### src/rtl/seq_serializer.sv
// ============================================================================
// seq_serializer : MSB-first parallel-to-serial front end; SER_PARITY_EN adds
//                  an even-parity bit after each word.   Revision 1.0
// ============================================================================
`default_nettype none

module seq_serializer #(
  parameter int WIDTH      = 8,
  parameter int GAP        = 0,
  parameter bit IDLE_LEVEL = 1'b0
) (
  input  logic             clock,
  input  logic             reset,
  input  logic [WIDTH-1:0] din,
  input  logic             din_valid,
  output logic             din_ready,
  output logic             seq_out,
  output logic             seq_valid,
  output logic             busy
);

  localparam int CW = $clog2(WIDTH + 1);
  localparam int GW = (GAP > 0) ? $clog2(GAP + 1) : 1;

  localparam logic [1:0] c_IDLE  = 2'd0;
  localparam logic [1:0] c_SHIFT = 2'd1;
  localparam logic [1:0] c_PAR   = 2'd2;
  localparam logic [1:0] c_GAP   = 2'd3;

  localparam logic [CW-1:0] c_BIT_LAST = CW'(WIDTH - 1);
  localparam logic [GW-1:0] c_GAP_LAST = (GAP > 0) ? GW'(GAP - 1) : '0;

  logic [1:0]       state_q, state_d;
  logic [CW-1:0]    cnt_q, cnt_d;
  logic [GW-1:0]    gcnt_q, gcnt_d;
  logic [WIDTH-1:0] sreg_q, sreg_d;
  logic             out_q, out_d;
  logic             valid_q, valid_d;
  logic             w_last;
  logic             w_accept;
`ifdef SER_PARITY_EN
  logic             par_q, par_d;
`endif

  assign w_last = (state_q == c_SHIFT) && (cnt_q == c_BIT_LAST);

  // Ready opens in the final serial cycle only when no gap follows the word.
`ifdef SER_PARITY_EN
  assign din_ready = (state_q == c_IDLE) || ((GAP == 0) && (state_q == c_PAR));
`else
  assign din_ready = (state_q == c_IDLE) || ((GAP == 0) && w_last);
`endif

  assign w_accept  = din_valid && din_ready;
  assign seq_out   = out_q;
  assign seq_valid = valid_q;
  assign busy      = (state_q != c_IDLE);

  always_comb begin
    state_d = state_q;
    cnt_d   = cnt_q;
    gcnt_d  = gcnt_q;
    sreg_d  = sreg_q;
    out_d   = out_q;
    valid_d = valid_q;
`ifdef SER_PARITY_EN
    par_d   = par_q;
`endif
    case (state_q)
      c_SHIFT: begin
        if (!w_last) begin
          cnt_d   = cnt_q + CW'(1);
          sreg_d  = sreg_q << 1;
          out_d   = sreg_q[WIDTH-2];
          valid_d = 1'b1;
        end
`ifdef SER_PARITY_EN
        else begin
          state_d = c_PAR;
          out_d   = par_q;
          valid_d = 1'b1;
        end
`else
        else if (w_accept) begin
          state_d = c_SHIFT;
          sreg_d  = din;
          cnt_d   = '0;
          out_d   = din[WIDTH-1];
          valid_d = 1'b1;
        end else begin
          state_d = (GAP > 0) ? c_GAP : c_IDLE;
          gcnt_d  = '0;
          out_d   = IDLE_LEVEL;
          valid_d = 1'b0;
        end
`endif
      end
      c_PAR: begin
        if (w_accept) begin
          state_d = c_SHIFT;
          sreg_d  = din;
          cnt_d   = '0;
          out_d   = din[WIDTH-1];
          valid_d = 1'b1;
`ifdef SER_PARITY_EN
          par_d   = ^din;
`endif
        end else begin
          state_d = (GAP > 0) ? c_GAP : c_IDLE;
          gcnt_d  = '0;
          out_d   = IDLE_LEVEL;
          valid_d = 1'b0;
        end
      end
      c_GAP: begin
        out_d   = IDLE_LEVEL;
        valid_d = 1'b0;
        if (gcnt_q == c_GAP_LAST) state_d = c_IDLE;
        else                      gcnt_d  = gcnt_q + GW'(1);
      end
      default: begin
        out_d   = IDLE_LEVEL;
        valid_d = 1'b0;
        cnt_d   = '0;
        if (w_accept) begin
          state_d = c_SHIFT;
          sreg_d  = din;
          out_d   = din[WIDTH-1];
          valid_d = 1'b1;
`ifdef SER_PARITY_EN
          par_d   = ^din;
`endif
        end
      end
    endcase
  end

  always_ff @(posedge clock) begin
    if (!reset) begin
      state_q <= c_IDLE;
      cnt_q   <= '0;
      gcnt_q  <= '0;
      sreg_q  <= '0;
      out_q   <= IDLE_LEVEL;
      valid_q <= 1'b0;
`ifdef SER_PARITY_EN
      par_q   <= 1'b0;
`endif
    end else begin
      state_q <= state_d;
      cnt_q   <= cnt_d;
      gcnt_q  <= gcnt_d;
      sreg_q  <= sreg_d;
      out_q   <= out_d;
      valid_q <= valid_d;
`ifdef SER_PARITY_EN
      par_q   <= par_d;
`endif
    end
  end

endmodule

`default_nettype wire
### config.mk
export PLATFORM = ihp-sg13g2
export DESIGN_NAME = seq_serializer
export DESIGN_NICKNAME = d
export VERILOG_FILES = /design/src/rtl/seq_serializer.sv
export SDC_FILE = /design/constraint.sdc
export NUM_CORES = 1
export LEC_CHECK = 0
export BUFFER_PORTS_ARGS = -buffer_cell sg13g2_buf_2
export CAP_MARGIN = 20
export CORE_AREA = 18 18 81 84
export CTS_CLUSTER_DIAMETER = 50
export DETAILED_ROUTE_END_ITERATION = 7
export DIE_AREA = 0 0 99 102
export MAX_ROUTING_LAYER = Metal4
export RECOVER_POWER = 100
export SYNTH_ARGS = -nofsm -noshare
export SYNTH_HDL_FRONTEND = slang
export SYNTH_SLANG_ARGS = --single-unit
### constraint.sdc
create_clock -name clock -period 1.6 [get_ports clock]
set_clock_uncertainty 0.2 [all_clocks]
set_input_delay 0.32 -clock clock [delete_from_list [all_inputs] [get_ports clock]]
set_output_delay 0.32 -clock clock [all_outputs]
set_load 0.1 [all_outputs]
After elaboration in Yosys (flattened, before gate mapping)
Cells that the tools add are included.
{"block": "totals", "regBits": 17, "inputBits": 11, "output_inout_bits": 4, "wordCells": 44}
{"block": "op_classes", "addsub": 2, "n_eq_ne": 6, "n_mux": 21, "reduce_logical": 9}
{"op": "8-bit two-way mux", "n": 2}
{"op": "8-bit one-hot mux with 2 select lines", "n": 1}
{"op": "4-bit one-hot mux with 3 select lines", "n": 1}
{"op": "1-bit two-way mux", "n": 8}
{"op": "4-bit two-way mux", "n": 2}
{"op": "2-bit two-way mux", "n": 3}
{"op": "2-bit one-hot mux with 3 select lines", "n": 1}
{"op": "4-bit by 1-bit adder with 4-bit output (second input constant)", "n": 1}
{"op": "2-bit == test (second input constant)", "n": 2}
{"op": "4-bit by 3-bit == test with 1-bit output (second input constant)", "n": 1}
{"op": "2-bit inequality test (second input constant)", "n": 2}
{"op": "1-bit one-hot mux with 2 select lines", "n": 2}
{"op": "4-bit nonzero test", "n": 1}
{"op": "1-bit one-hot mux with 3 select lines", "n": 1}
{"op": "3-bit AND reduction", "n": 1}
{"op": "3-bit nonzero test", "n": 1}
{"op": "2-bit by 1-bit == test with 1-bit output (second input constant)", "n": 1}
{"op": "1-bit logical AND", "n": 2}
{"op": "2-bit logical NOT", "n": 1}
{"op": "2-bit AND reduction", "n": 1}
{"op": "2-bit nonzero test", "n": 1}
{"op": "1-bit adder (second input constant)", "n": 1}
{"op": "1-bit logical OR", "n": 1}

Longest topological paths before layout
Gate-level depths: netlist of the first run.
{"block": "logic_depth", "depth_word": 7, "depth_mapped": 4, "ltp_nobuf": 4}

Least setup slack after synthesis of the first run
No wires, ideal clock.
{"block": "synth_timing", "kind": "register to output", "start": "reg state_q[0]", "end": "out din_ready", "t_arrival_ps": 998, "t_required_ps": 1080, "slack_ps": 82, "stages_incl_launch_ff": 4, "path_buffers": 0, "path_cell_list": "dfrbpq_1 inv_1 a21oi_2 inv_2"}
{"block": "synth_between", "elab_chain_cells": 3, "word_cells_on_any_way": 4, "cone_classes": "eq/ne: 1; reduce/logical: 3"}
{"element": "from (decl)", "line_no": "33", "rtl": "logic [1:0] state_q, state_d;"}
{"element": "from (signal assigned)", "line_no": "140", "rtl": "state_q <= c_IDLE;"}
{"element": "from (signal assigned)", "line_no": "150", "rtl": "state_q <= state_d;"}
{"element": "2-bit by 1-bit == test with 1-bit output", "line_no": "45", "rtl": "assign w_last = (state_q == c_SHIFT) && (cnt_q == c_BIT_LAST);"}
{"element": "1-bit logical AND", "line_no": "45"}
{"element": "1-bit logical OR (*)", "line_no": "51", "rtl": "assign din_ready = (state_q == c_IDLE) || ((GAP == 0) && w_last);"}
{"element": "to (decl)", "line_no": "16", "rtl": "output logic din_ready,"}
Every way passes the cells marked *; elsewhere a longest branch is shown, timed or not.

Worst setup path in the final report of the first run
{"block": "layout_timing", "start": "reg cnt_q[0]", "end": "out din_ready"}
{"block": "layout_between", "elab_chain_cells": 3}
{"element": "from (decl)", "line_no": "34", "rtl": "logic [CW-1:0] cnt_q, cnt_d;"}
{"element": "from (signal assigned)", "line_no": "151", "rtl": "cnt_q <= cnt_d;"}
{"element": "4-bit by 3-bit == test with 1-bit output", "line_no": "45"}
{"element": "1-bit logical AND", "line_no": "45"}
{"element": "1-bit logical OR", "line_no": "51"}
No other way between the ends.

==> results of run 1 <==
==> layout make-up <==
type / instances / area, sq um
clock buffers: 3 / 27.2
fillers: 274 / 2500
inverters: 5 / 29.0
multi-input cells: 50 / 517
flip-flops and latches: 14 / 686
tie cells: 14 / 102
repair buffers: 18 / 151
==> state kept, by name (all words and copies together) (netlist names) <==
| signal | flops |
|---|---|
| cnt_q | 4 |
| seq_out | 1 |
| seq_valid | 1 |
| sreg_q | 7 |
| state_q | 1 |
==> per-stage QoR <==
stage / util, % / power [W] / cell area [sq um] / worst slack (ns)
floorplan: - / 0.000557 / 1360 / 0.0820
global placement: 37.3 / 0.000578 / 1500 / 0.423
detailed placement: 37.3 / 0.000579 / 1500 / 0.401
CTS: 38.0 / 0.000685 / 1520 / 0.169
global route: 37.7 / 0.000702 / 1510 / 0.0751
finish: 37.7 / 0.000676 / 1510 / 0.159
==> cell families after synthesis <==
| kind of cell | Yosys count | synth area share [%] |
|---|---|---|
| AOI/OAI and AO/OA | 13 | 9.78 |
| other | 1 | 0.576 |
| DFF | 14 | 54.4 |
| muxes | 7 | 10.1 |
| buffers and inverters | 7 | 3.60 |
| xor gates and xnor gates | 1 | 1.15 |
| and+or+nand+nor | 29 | 20.4 |
==> cell usage after synthesis (all sizes together) <==
library cell  number  area [sq um]
nand2b             6          54.4
and2               9          81.6
a21oi             13           123
xnor2              1          14.5
and3               2          25.4
tiehi              1          7.26
or2                1          9.07
dfrbpq            14           686
mux2               7           127
buf                2          16.3
inv                5          29.0
nor2               1          7.26
nand2              7          50.8
nand4              1          10.9
nor3               2          18.1
==> worst min path at each step <==
stage / startpoint / end / slack, ns / cells past startpoint
2_1_floorplan: cnt_q[0] / cnt_q[0] / 0.07 / 1
3_3_place_gp: cnt_q[0] / cnt_q[0] / 0.09 / 1
3_5_place_dp: cnt_q[0] / cnt_q[0] / 0.1 / 1
4_1_cts: cnt_q[0] / cnt_q[0] / 0.12 / 1
5_1_grt: reset / sreg_q[0] / 0.14 / 3
6_report: cnt_q[3] / cnt_q[3] / 0.11 / 2
==> per-layer routing <==
metal	up-vias	share of wire, %	GRT usage (%)
Metal5	-	0	-
Metal4	0	1.7	0
Metal3	10	51	5.61
Metal2	227	47	6.68
Metal1	299	-	-
==> critical path, stage by stage, from the launching register on <==
cell and delay [ns]:
dfrbpq_1 0.23, and3_1 0.15, a21oi_1 0.10, inv_2 0.05, buf_2 0.21
==> power by group <==
group,internal (W),switching (W)
Sequential,0.000486,0.00000498
Clock,0.0000379,0.0000716
Combinational,0.0000282,0.0000473
Total,0.000552,0.000124
==> key figures, run 1 <==
Run status
  • Status: finished clean

Timing
  • Final hold violation count: 0
  • Slew Limit Fails: 0
  • Fmax: 0.694 GHz
  • Final Cycle Share: 90.1%
  • Setup violations, final: 0
  • Setup tns final: 0 ns
  • Min Clock Period, post-route: 1.44 ns
  • RSZ-0062 raised after global routing: false
  • Worst hold slack: 0.114 ns
  • Slew headroom: 83.2%
  • Worst Tran Pin Value: 0.421 ns
  • Max-fanout violation count: 0

Die
  • Total die area: 10100 sq um
  • IO Pins: 15
  • Die X: 99 um
  • Starting Density: 31.4%
  • Die height: 102 um
  • Core area: 4010 sq um
  • Tapcells: 0
  • Row count: 17

Synthesis
  • Seq cells post-synth: 14
  • Synth Cell Area: 1260 sq um
  • Sequential element share of the synthesized area: 54.4%
  • Synth Instances: 72
  • Number of synthesis warnings: 1
  • Cell variety after synth: 19
  • Avg Synthesized Cell Area: 17.5 sq um

Detailed routing
  • WL Metal2: 920 um
  • Drt wl/cell: 18.8 um
  • TritonRoute pass-1 iters: 4
  • # DRC: 0
  • Vias after detailed routing: 536
  • Drt via density: 5.15
  • Starting DRT DRC Count: 40
  • Drt total wl: 1.95 mm
  • Routed wl Metal4: 33 um
  • ANT nets after route: 0
  • Metal3 routed WL: 1.00 mm

Setup path
  • Critical path data required time: 1.08 ns
  • CP startpoint kind: flip-flop
  • Register-to-register setup slack: 0.38 ns
  • Crit-path max FO: 4
  • Setup CP Type: flip-flop to output port
  • Depth of the worst register-to-register path: 4
  • Beginning of the worst register-to-register path: cnt_q[0]
  • Setup crit end kind: output port
  • Worst path arrival time: 0.92 ns
  • Critical path destination: din_ready
  • RR Endpoint: sreg_q[2]
  • Setup crit start: cnt_q[0]

Final layout
  • Antenna cells: 0
  • Final cell count without fillers: 104
  • Nets: 117
  • P&R area growth vs syn: 19.9%
  • Commonest non-fill, non-tap cells in the layout: 14 x buf_2, 14 x dfrbpq_1, 14 x tiehi
  • Layout cell share with drive strength beyond 1: 14.4%

GRT
  • Wire length of the first global-routing pass: 3.23 mm
  • Grt total ovfl: 0
  • Initial antenna violation count: 0
  • Largest net degree at the start of global routing: 9
  • Vias in the first global route: 564
  • GRT Util Overall: 4.22%

CTS
  • Worst-skew pair later-pin latency: 0.18 ns
  • # hold bufs at CTS: 0
  • CTS sink cnt: 14
  • Postcts setup bufs: 0
  • Post-cts resize count: 0
  • H-tree depth: 1
  • Clock Pin Slew Worst Setup and Hold Paths: 0.08 ns
  • CTS max path bufs: 2
  • Root Buffer: buf_2
  • Cts bufs inserted: 3
  • CTS tree: built

Power
  • Maximum VDD drop: 2.20 mV
  • Leakage: 157 nW
  • PD cells: 448 nW/um^2

Placed design
  • I/O Buffers: 14
  • Dpl cells: 101
  • HPWL reported at the end of detailed placement: 1.53 mm
  • GPL Wtd Cong: 0.633

Job
  • Max_cap viols: 0

Min path
  • Hold Path Class: flip-flop to flip-flop
(Power assumes the default switching activity.)
==> inputs of run 2 (changes only) <==
BUFFER_PORTS_ARGS = -buffer_cell sg13g2_buf_1   (was -buffer_cell sg13g2_buf_2)
==> run 2 against run 1 <==
- critical path depth unchanged
- largest cell class unchanged
- clock power decreased by 4%
- first-iteration DRC count decreased by 15%
- highest routed layer unchanged
- sequential power about the same
- die area unchanged
- combinational power about the same
- routed wire length decreased by 0.51%
- via count increased by 1.7%
- worst hold slack about the same
- non-clock buffer count unchanged
- global-route usage decreased by 0.086 points
==> key figures, run 2 (synthesis results as in run 1) <==
Run status
  • Status: finished clean

Final layout
  • Largest registers: sreg_q (7), cnt_q (4)
  • Number of fillers in the final layout: 277
  • P&R area growth vs syn: 19.4%
  • Layout cell share with drive strength beyond 1: 4.81%
  • Leading cell type in the layout, fill and taps excluded: buf_1
  • Antenna cells: 0
  • Number of flip-flops in the largest register: 7
  • Commonest non-fill, non-tap cells in the layout: 17 x buf_1, 14 x dfrbpq_1, 14 x tiehi
  • Post-layout util: 37.6%
  • Nets: 117
  • Reg with most FFs: sreg_q

Min path
  • Worst hold path startpoint: cnt_q[0]
  • Hold Path Class: flip-flop to flip-flop
  • WHS Endpoint: cnt_q[0]
  • Worst Hold Depth: 1

Power
  • Sequential Power Share: 73.1%
  • Pint: 0.000552 W
  • P_sw: 0.000120 W
  • Leakage: 157 nW
  • Logic pwr share: 11.2%
  • PD cells: 447 nW/um^2
  • Sw frac: 17.9%
  • Maximum VDD drop: 1.67 mV
  • Clock power share: 15.7%

Setup path
  • Crit-path max FO: 4
  • RR Endpoint: sreg_q[2]
  • Critical-path cell list: and3_2, a21oi_1, inv_1, buf_8
  • Crit-path slowest cell: dfrbpq_1
  • Beginning of the worst register-to-register path: cnt_q[0]
  • Max incr delay on CP: 0.22 ns
  • Worst path arrival time: 0.85 ns
  • Setup crit end kind: output port
  • Register-to-register setup slack: 0.46 ns
  • Critical path data required time: 1.08 ns
  • CP startpoint kind: flip-flop
  • Depth of the worst register-to-register path: 4
  • Setup CP Type: flip-flop to output port

GRT
  • GRT Util Overall: 4.13%
  • Largest net degree at the start of global routing: 9
  • Wire length of the first global-routing pass: 3.23 mm
  • Initial antenna violation count: 0
  • Vias in the first global route: 587
  • Grt total ovfl: 0

Placed design
  • HPWL reported at the end of detailed placement: 1.56 mm
  • Pre-CTS setup slack: 0.381 ns
  • I/O Buffers: 14
  • GPL Wtd Cong: 0.639

Detailed routing
  • # DRC: 0
  • ANT nets after route: 0
  • Vias after detailed routing: 545
  • TritonRoute pass-1 iters: 4
  • Drt wl/cell: 18.7 um
  • Starting DRT DRC Count: 34
  • Drt total wl: 1.94 mm
  • Drt via density: 5.24

Die
  • Die X: 99 um
  • Core area: 4010 sq um
  • Total die area: 10100 sq um
  • Starting Density: 31.4%
  • Tapcells: 0
  • Row count: 17
  • IO Pins: 15
  • Die height: 102 um

Timing
  • Final Cycle Share: 85.6%
  • Fmax: 0.731 GHz
  • Setup tns final: 0 ns
  • Slew headroom: 83.3%
  • Worst Tran Pin Value: 0.419 ns
  • RSZ-0062 raised after global routing: false
  • Final hold violation count: 0
  • Setup violations, final: 0
  • Min Clock Period, post-route: 1.37 ns
  • Fin worst setup slack: 0.231 ns
  • Slew Limit Fails: 0
  • Max-fanout violation count: 0

CTS
  • Root Buffer: buf_2
  • Postcts setup bufs: 0
  • Cts bufs inserted: 3
  • # hold bufs at CTS: 0
  • CTS tree: built
  • H-tree depth: 1
  • CTS sink cnt: 14
  • CTS max path bufs: 2
  • Worst-skew pair later-pin latency: 0.18 ns
  • Clock Pin Slew Worst Setup and Hold Paths: 0.07 ns
  • Post-cts resize count: 0

Job
  • Max_cap viols: 0
## run 2: power groups by stage
stage          combinational [W]  sequential (W)  clock (W)
2_1_floorplan          0.0000411        0.000516          0
3_3_place_gp           0.0000752        0.000502          0
3_5_place_dp           0.0000762        0.000502          0
4_1_cts                0.0000765        0.000491   0.000112
5_1_grt                0.0000833        0.000491   0.000125
6_report               0.0000753        0.000492   0.000106
## run 2: through the flow
step	hold WS, ns	instance area [sq um]	power (W)	std cells
final	0.115	1510	0.000673	104
after global routing	0.140	1510	0.000699	104
after CTS	0.120	1510	0.000679	104
after detailed placement	0.0992	1490	0.000578	101
after global placement	0.0905	1490	0.000577	101
after floorplan	0.0711	1360	0.000557	85
## run 2: final cells by class
type                    count  area (sq um)  area share [%]
repair buffers             18           147            9.76
flip-flops and latches     14           686            45.5
clock buffers               3          27.2            1.81
tie cells                  14           102            6.75
inverters                   5          27.2            1.81
multi-input cells          50           517            34.3
## run 2: worst max path at each step
stage | from | end | slack [ns] | cells past startpoint
2_1_floorplan | state_q[0] | din_ready | 0.08 | 3
3_3_place_gp | din_valid | sreg_q[5] | 0.41 | 5
3_5_place_dp | din_valid | sreg_q[3] | 0.38 | 5
4_1_cts | cnt_q[0] | din_ready | 0.27 | 4
5_1_grt | cnt_q[0] | din_ready | 0.13 | 4
6_report | cnt_q[0] | din_ready | 0.23 | 4
## run 2: worst max-delay path, delay by kind of cell, from the launching register on
kind / cells / cell delay, ns
DFF: 1 / 0.22
AOI/OAI and AO/OA: 1 / 0.08
buffers and inverters: 2 / 0.22
and+or+nand+nor: 1 / 0.15
## run 2: metal layers
metal | wire, um | part of all wire [%] | track usage [%]
Metal5 | 0 | 0 | -
Metal2 | 958 | 49 | 7.10
Metal4 | 55 | 2.8 | 0
Metal3 | 929 | 48 | 5.05
==> inputs of run 3 (changes only) <==
CTS_BUF_LIST = sg13g2_buf_8   (was not set)
==> run 3 against run 2 <==
- total power up 17%
- critical path depth unchanged
- fmax up 5.0%
- combinational power up 0.9%
- worst hold slack worse by 0.012 ns
- largest cell class unchanged
==> key figures, run 3 (synthesis results as in run 1) <==
Run status
  • Status: finished clean

Final layout
  • Commonest non-fill, non-tap cells in the layout: 17 x buf_1, 14 x dfrbpq_1, 14 x tiehi
  • Leading cell type in the layout, fill and taps excluded: buf_1
  • Largest registers: sreg_q (7), cnt_q (4)
  • Nets: 117
  • P&R area growth vs syn: 22.9%
  • Antenna cells: 0
  • Reg with most FFs: sreg_q
  • Layout cell share with drive strength beyond 1: 4.81%
  • Finished layout cell area: 1550 sq um
  • Number of flip-flops in the largest register: 7

GRT
  • Initial antenna violation count: 0
  • Wire length of the first global-routing pass: 3.30 mm
  • Largest net degree at the start of global routing: 9
  • GRT Util Overall: 4.22%
  • Vias in the first global route: 589
  • Grt total ovfl: 0

CTS
  • Postcts setup bufs: 0
  • Post-cts resize count: 0
  • Cts bufs inserted: 3
  • # hold bufs at CTS: 0
  • H-tree depth: 1
  • CTS tree: built
  • Root Buffer: buf_8
  • Clock Pin Slew Worst Setup and Hold Paths: 0.03 ns
  • CTS max path bufs: 2
  • CTS sink cnt: 14
  • Worst-skew pair later-pin latency: 0.13 ns

Die
  • Core area: 4010 sq um
  • IO Pins: 15
  • Die X: 99 um
  • Tapcells: 0
  • Starting Density: 31.4%
  • Total die area: 10100 sq um
  • Die height: 102 um
  • Row count: 17

Detailed routing
  • Drt total wl: 1.96 mm
  • Routed wl Metal4: 79 um
  • ANT nets after route: 0
  • # DRC: 0
  • Drt via density: 5.23
  • Drt wl/cell: 18.9 um
  • Metal3 routed WL: 907 um
  • TritonRoute pass-1 iters: 4
  • Starting DRT DRC Count: 28
  • Vias after detailed routing: 544
  • WL Metal2: 977 um

Setup path
  • Crit-path max FO: 4
  • Critical-path cell list: and3_2, a21oi_1, inv_1, buf_8
  • Setup CP Type: flip-flop to output port
  • Critical path data required time: 1.08 ns
  • Max incr delay on CP: 0.20 ns
  • Setup crit end kind: output port
  • Worst path arrival time: 0.78 ns
  • Delay-heaviest family, CP: buffers and inverters
  • Crit-path slowest cell: dfrbpq_1
  • CP startpoint kind: flip-flop
  • Critical path buffers and inverters: 2

Job
  • Max_cap viols: 0

Min path
  • Hold Path Class: flip-flop to flip-flop

Timing
  • Slew headroom: 83.3%
  • Max-fanout violation count: 0
  • RSZ-0062 raised after global routing: false
  • Min Clock Period, post-route: 1.30 ns
  • Final hold violation count: 0
  • Worst Tran Pin Value: 0.419 ns
  • Setup violations, final: 0
  • Final Cycle Share: 81.5%
  • Setup tns final: 0 ns
  • Slew Limit Fails: 0
  • Fmax: 0.767 GHz

Placed design
  • I/O Buffers: 14
  • Placed inst area: 1490 sq um
  • HPWL reported at the end of detailed placement: 1.56 mm
  • GPL Wtd Cong: 0.639

Power
  • PD cells: 510 nW/um^2
  • Maximum VDD drop: 3.52 mV
  • Leakage: 157 nW
## run 3: tightest hold or removal path: stages, from the launching register on
cell and delay, ns:
dfrbpq_1 0.17, inv_1 0.05, nor3_1 0.05
## run 3: final timing paths
| kind | start | to | slack (ns) | cells after the start |
|---|---|---|---|---|
| max | cnt_q[0] | din_ready | 0.30 | 4 |
| min | cnt_q[3] | cnt_q[3] | 0.10 | 2 |
| min reg2reg | cnt_q[3] | cnt_q[3] | 0.10 | 2 |
| max reg2reg | cnt_q[0] | sreg_q[6] | 0.44 | 4 |
## run 3: final cells by class
type,instances,area (sq um)
Tie cell,14,102
Sequential cell,14,686
Timing Repair Buffer,18,147
Clock buffer,3,70.8
Multi-Input combinational cell,50,517
Inverter,5,27.2
Fill cell,269,2460
## run 3: report_power, final
group / switching (W) / internal (W)
combinational: 0.0000481 / 0.0000279
clock: 0.0000782 / 0.000138
sequential: 0.00000509 / 0.000493
## run 3: per-stage QoR
step                      hold WS [ns]  worst slack, ns  utilization (%)  total power (W)  cells
after floorplan                 0.0711           0.0820                -         0.000557     85
after global placement          0.0905            0.415             37.1         0.000577    101
after detailed placement        0.0992            0.381             37.1         0.000578    101
after CTS                        0.107            0.345             38.8         0.000796    104
after global routing             0.123            0.223             38.6         0.000816    104
final                            0.102            0.296             38.6         0.000790    104
## run 3: per-layer routing
layer	global-route usage (%)	up-vias	part of all wire, %
Metal1	-	302	-
Metal2	7.43	230	50
Metal3	5.02	12	46
Metal4	0	0	4.0
Metal5	-	-	0
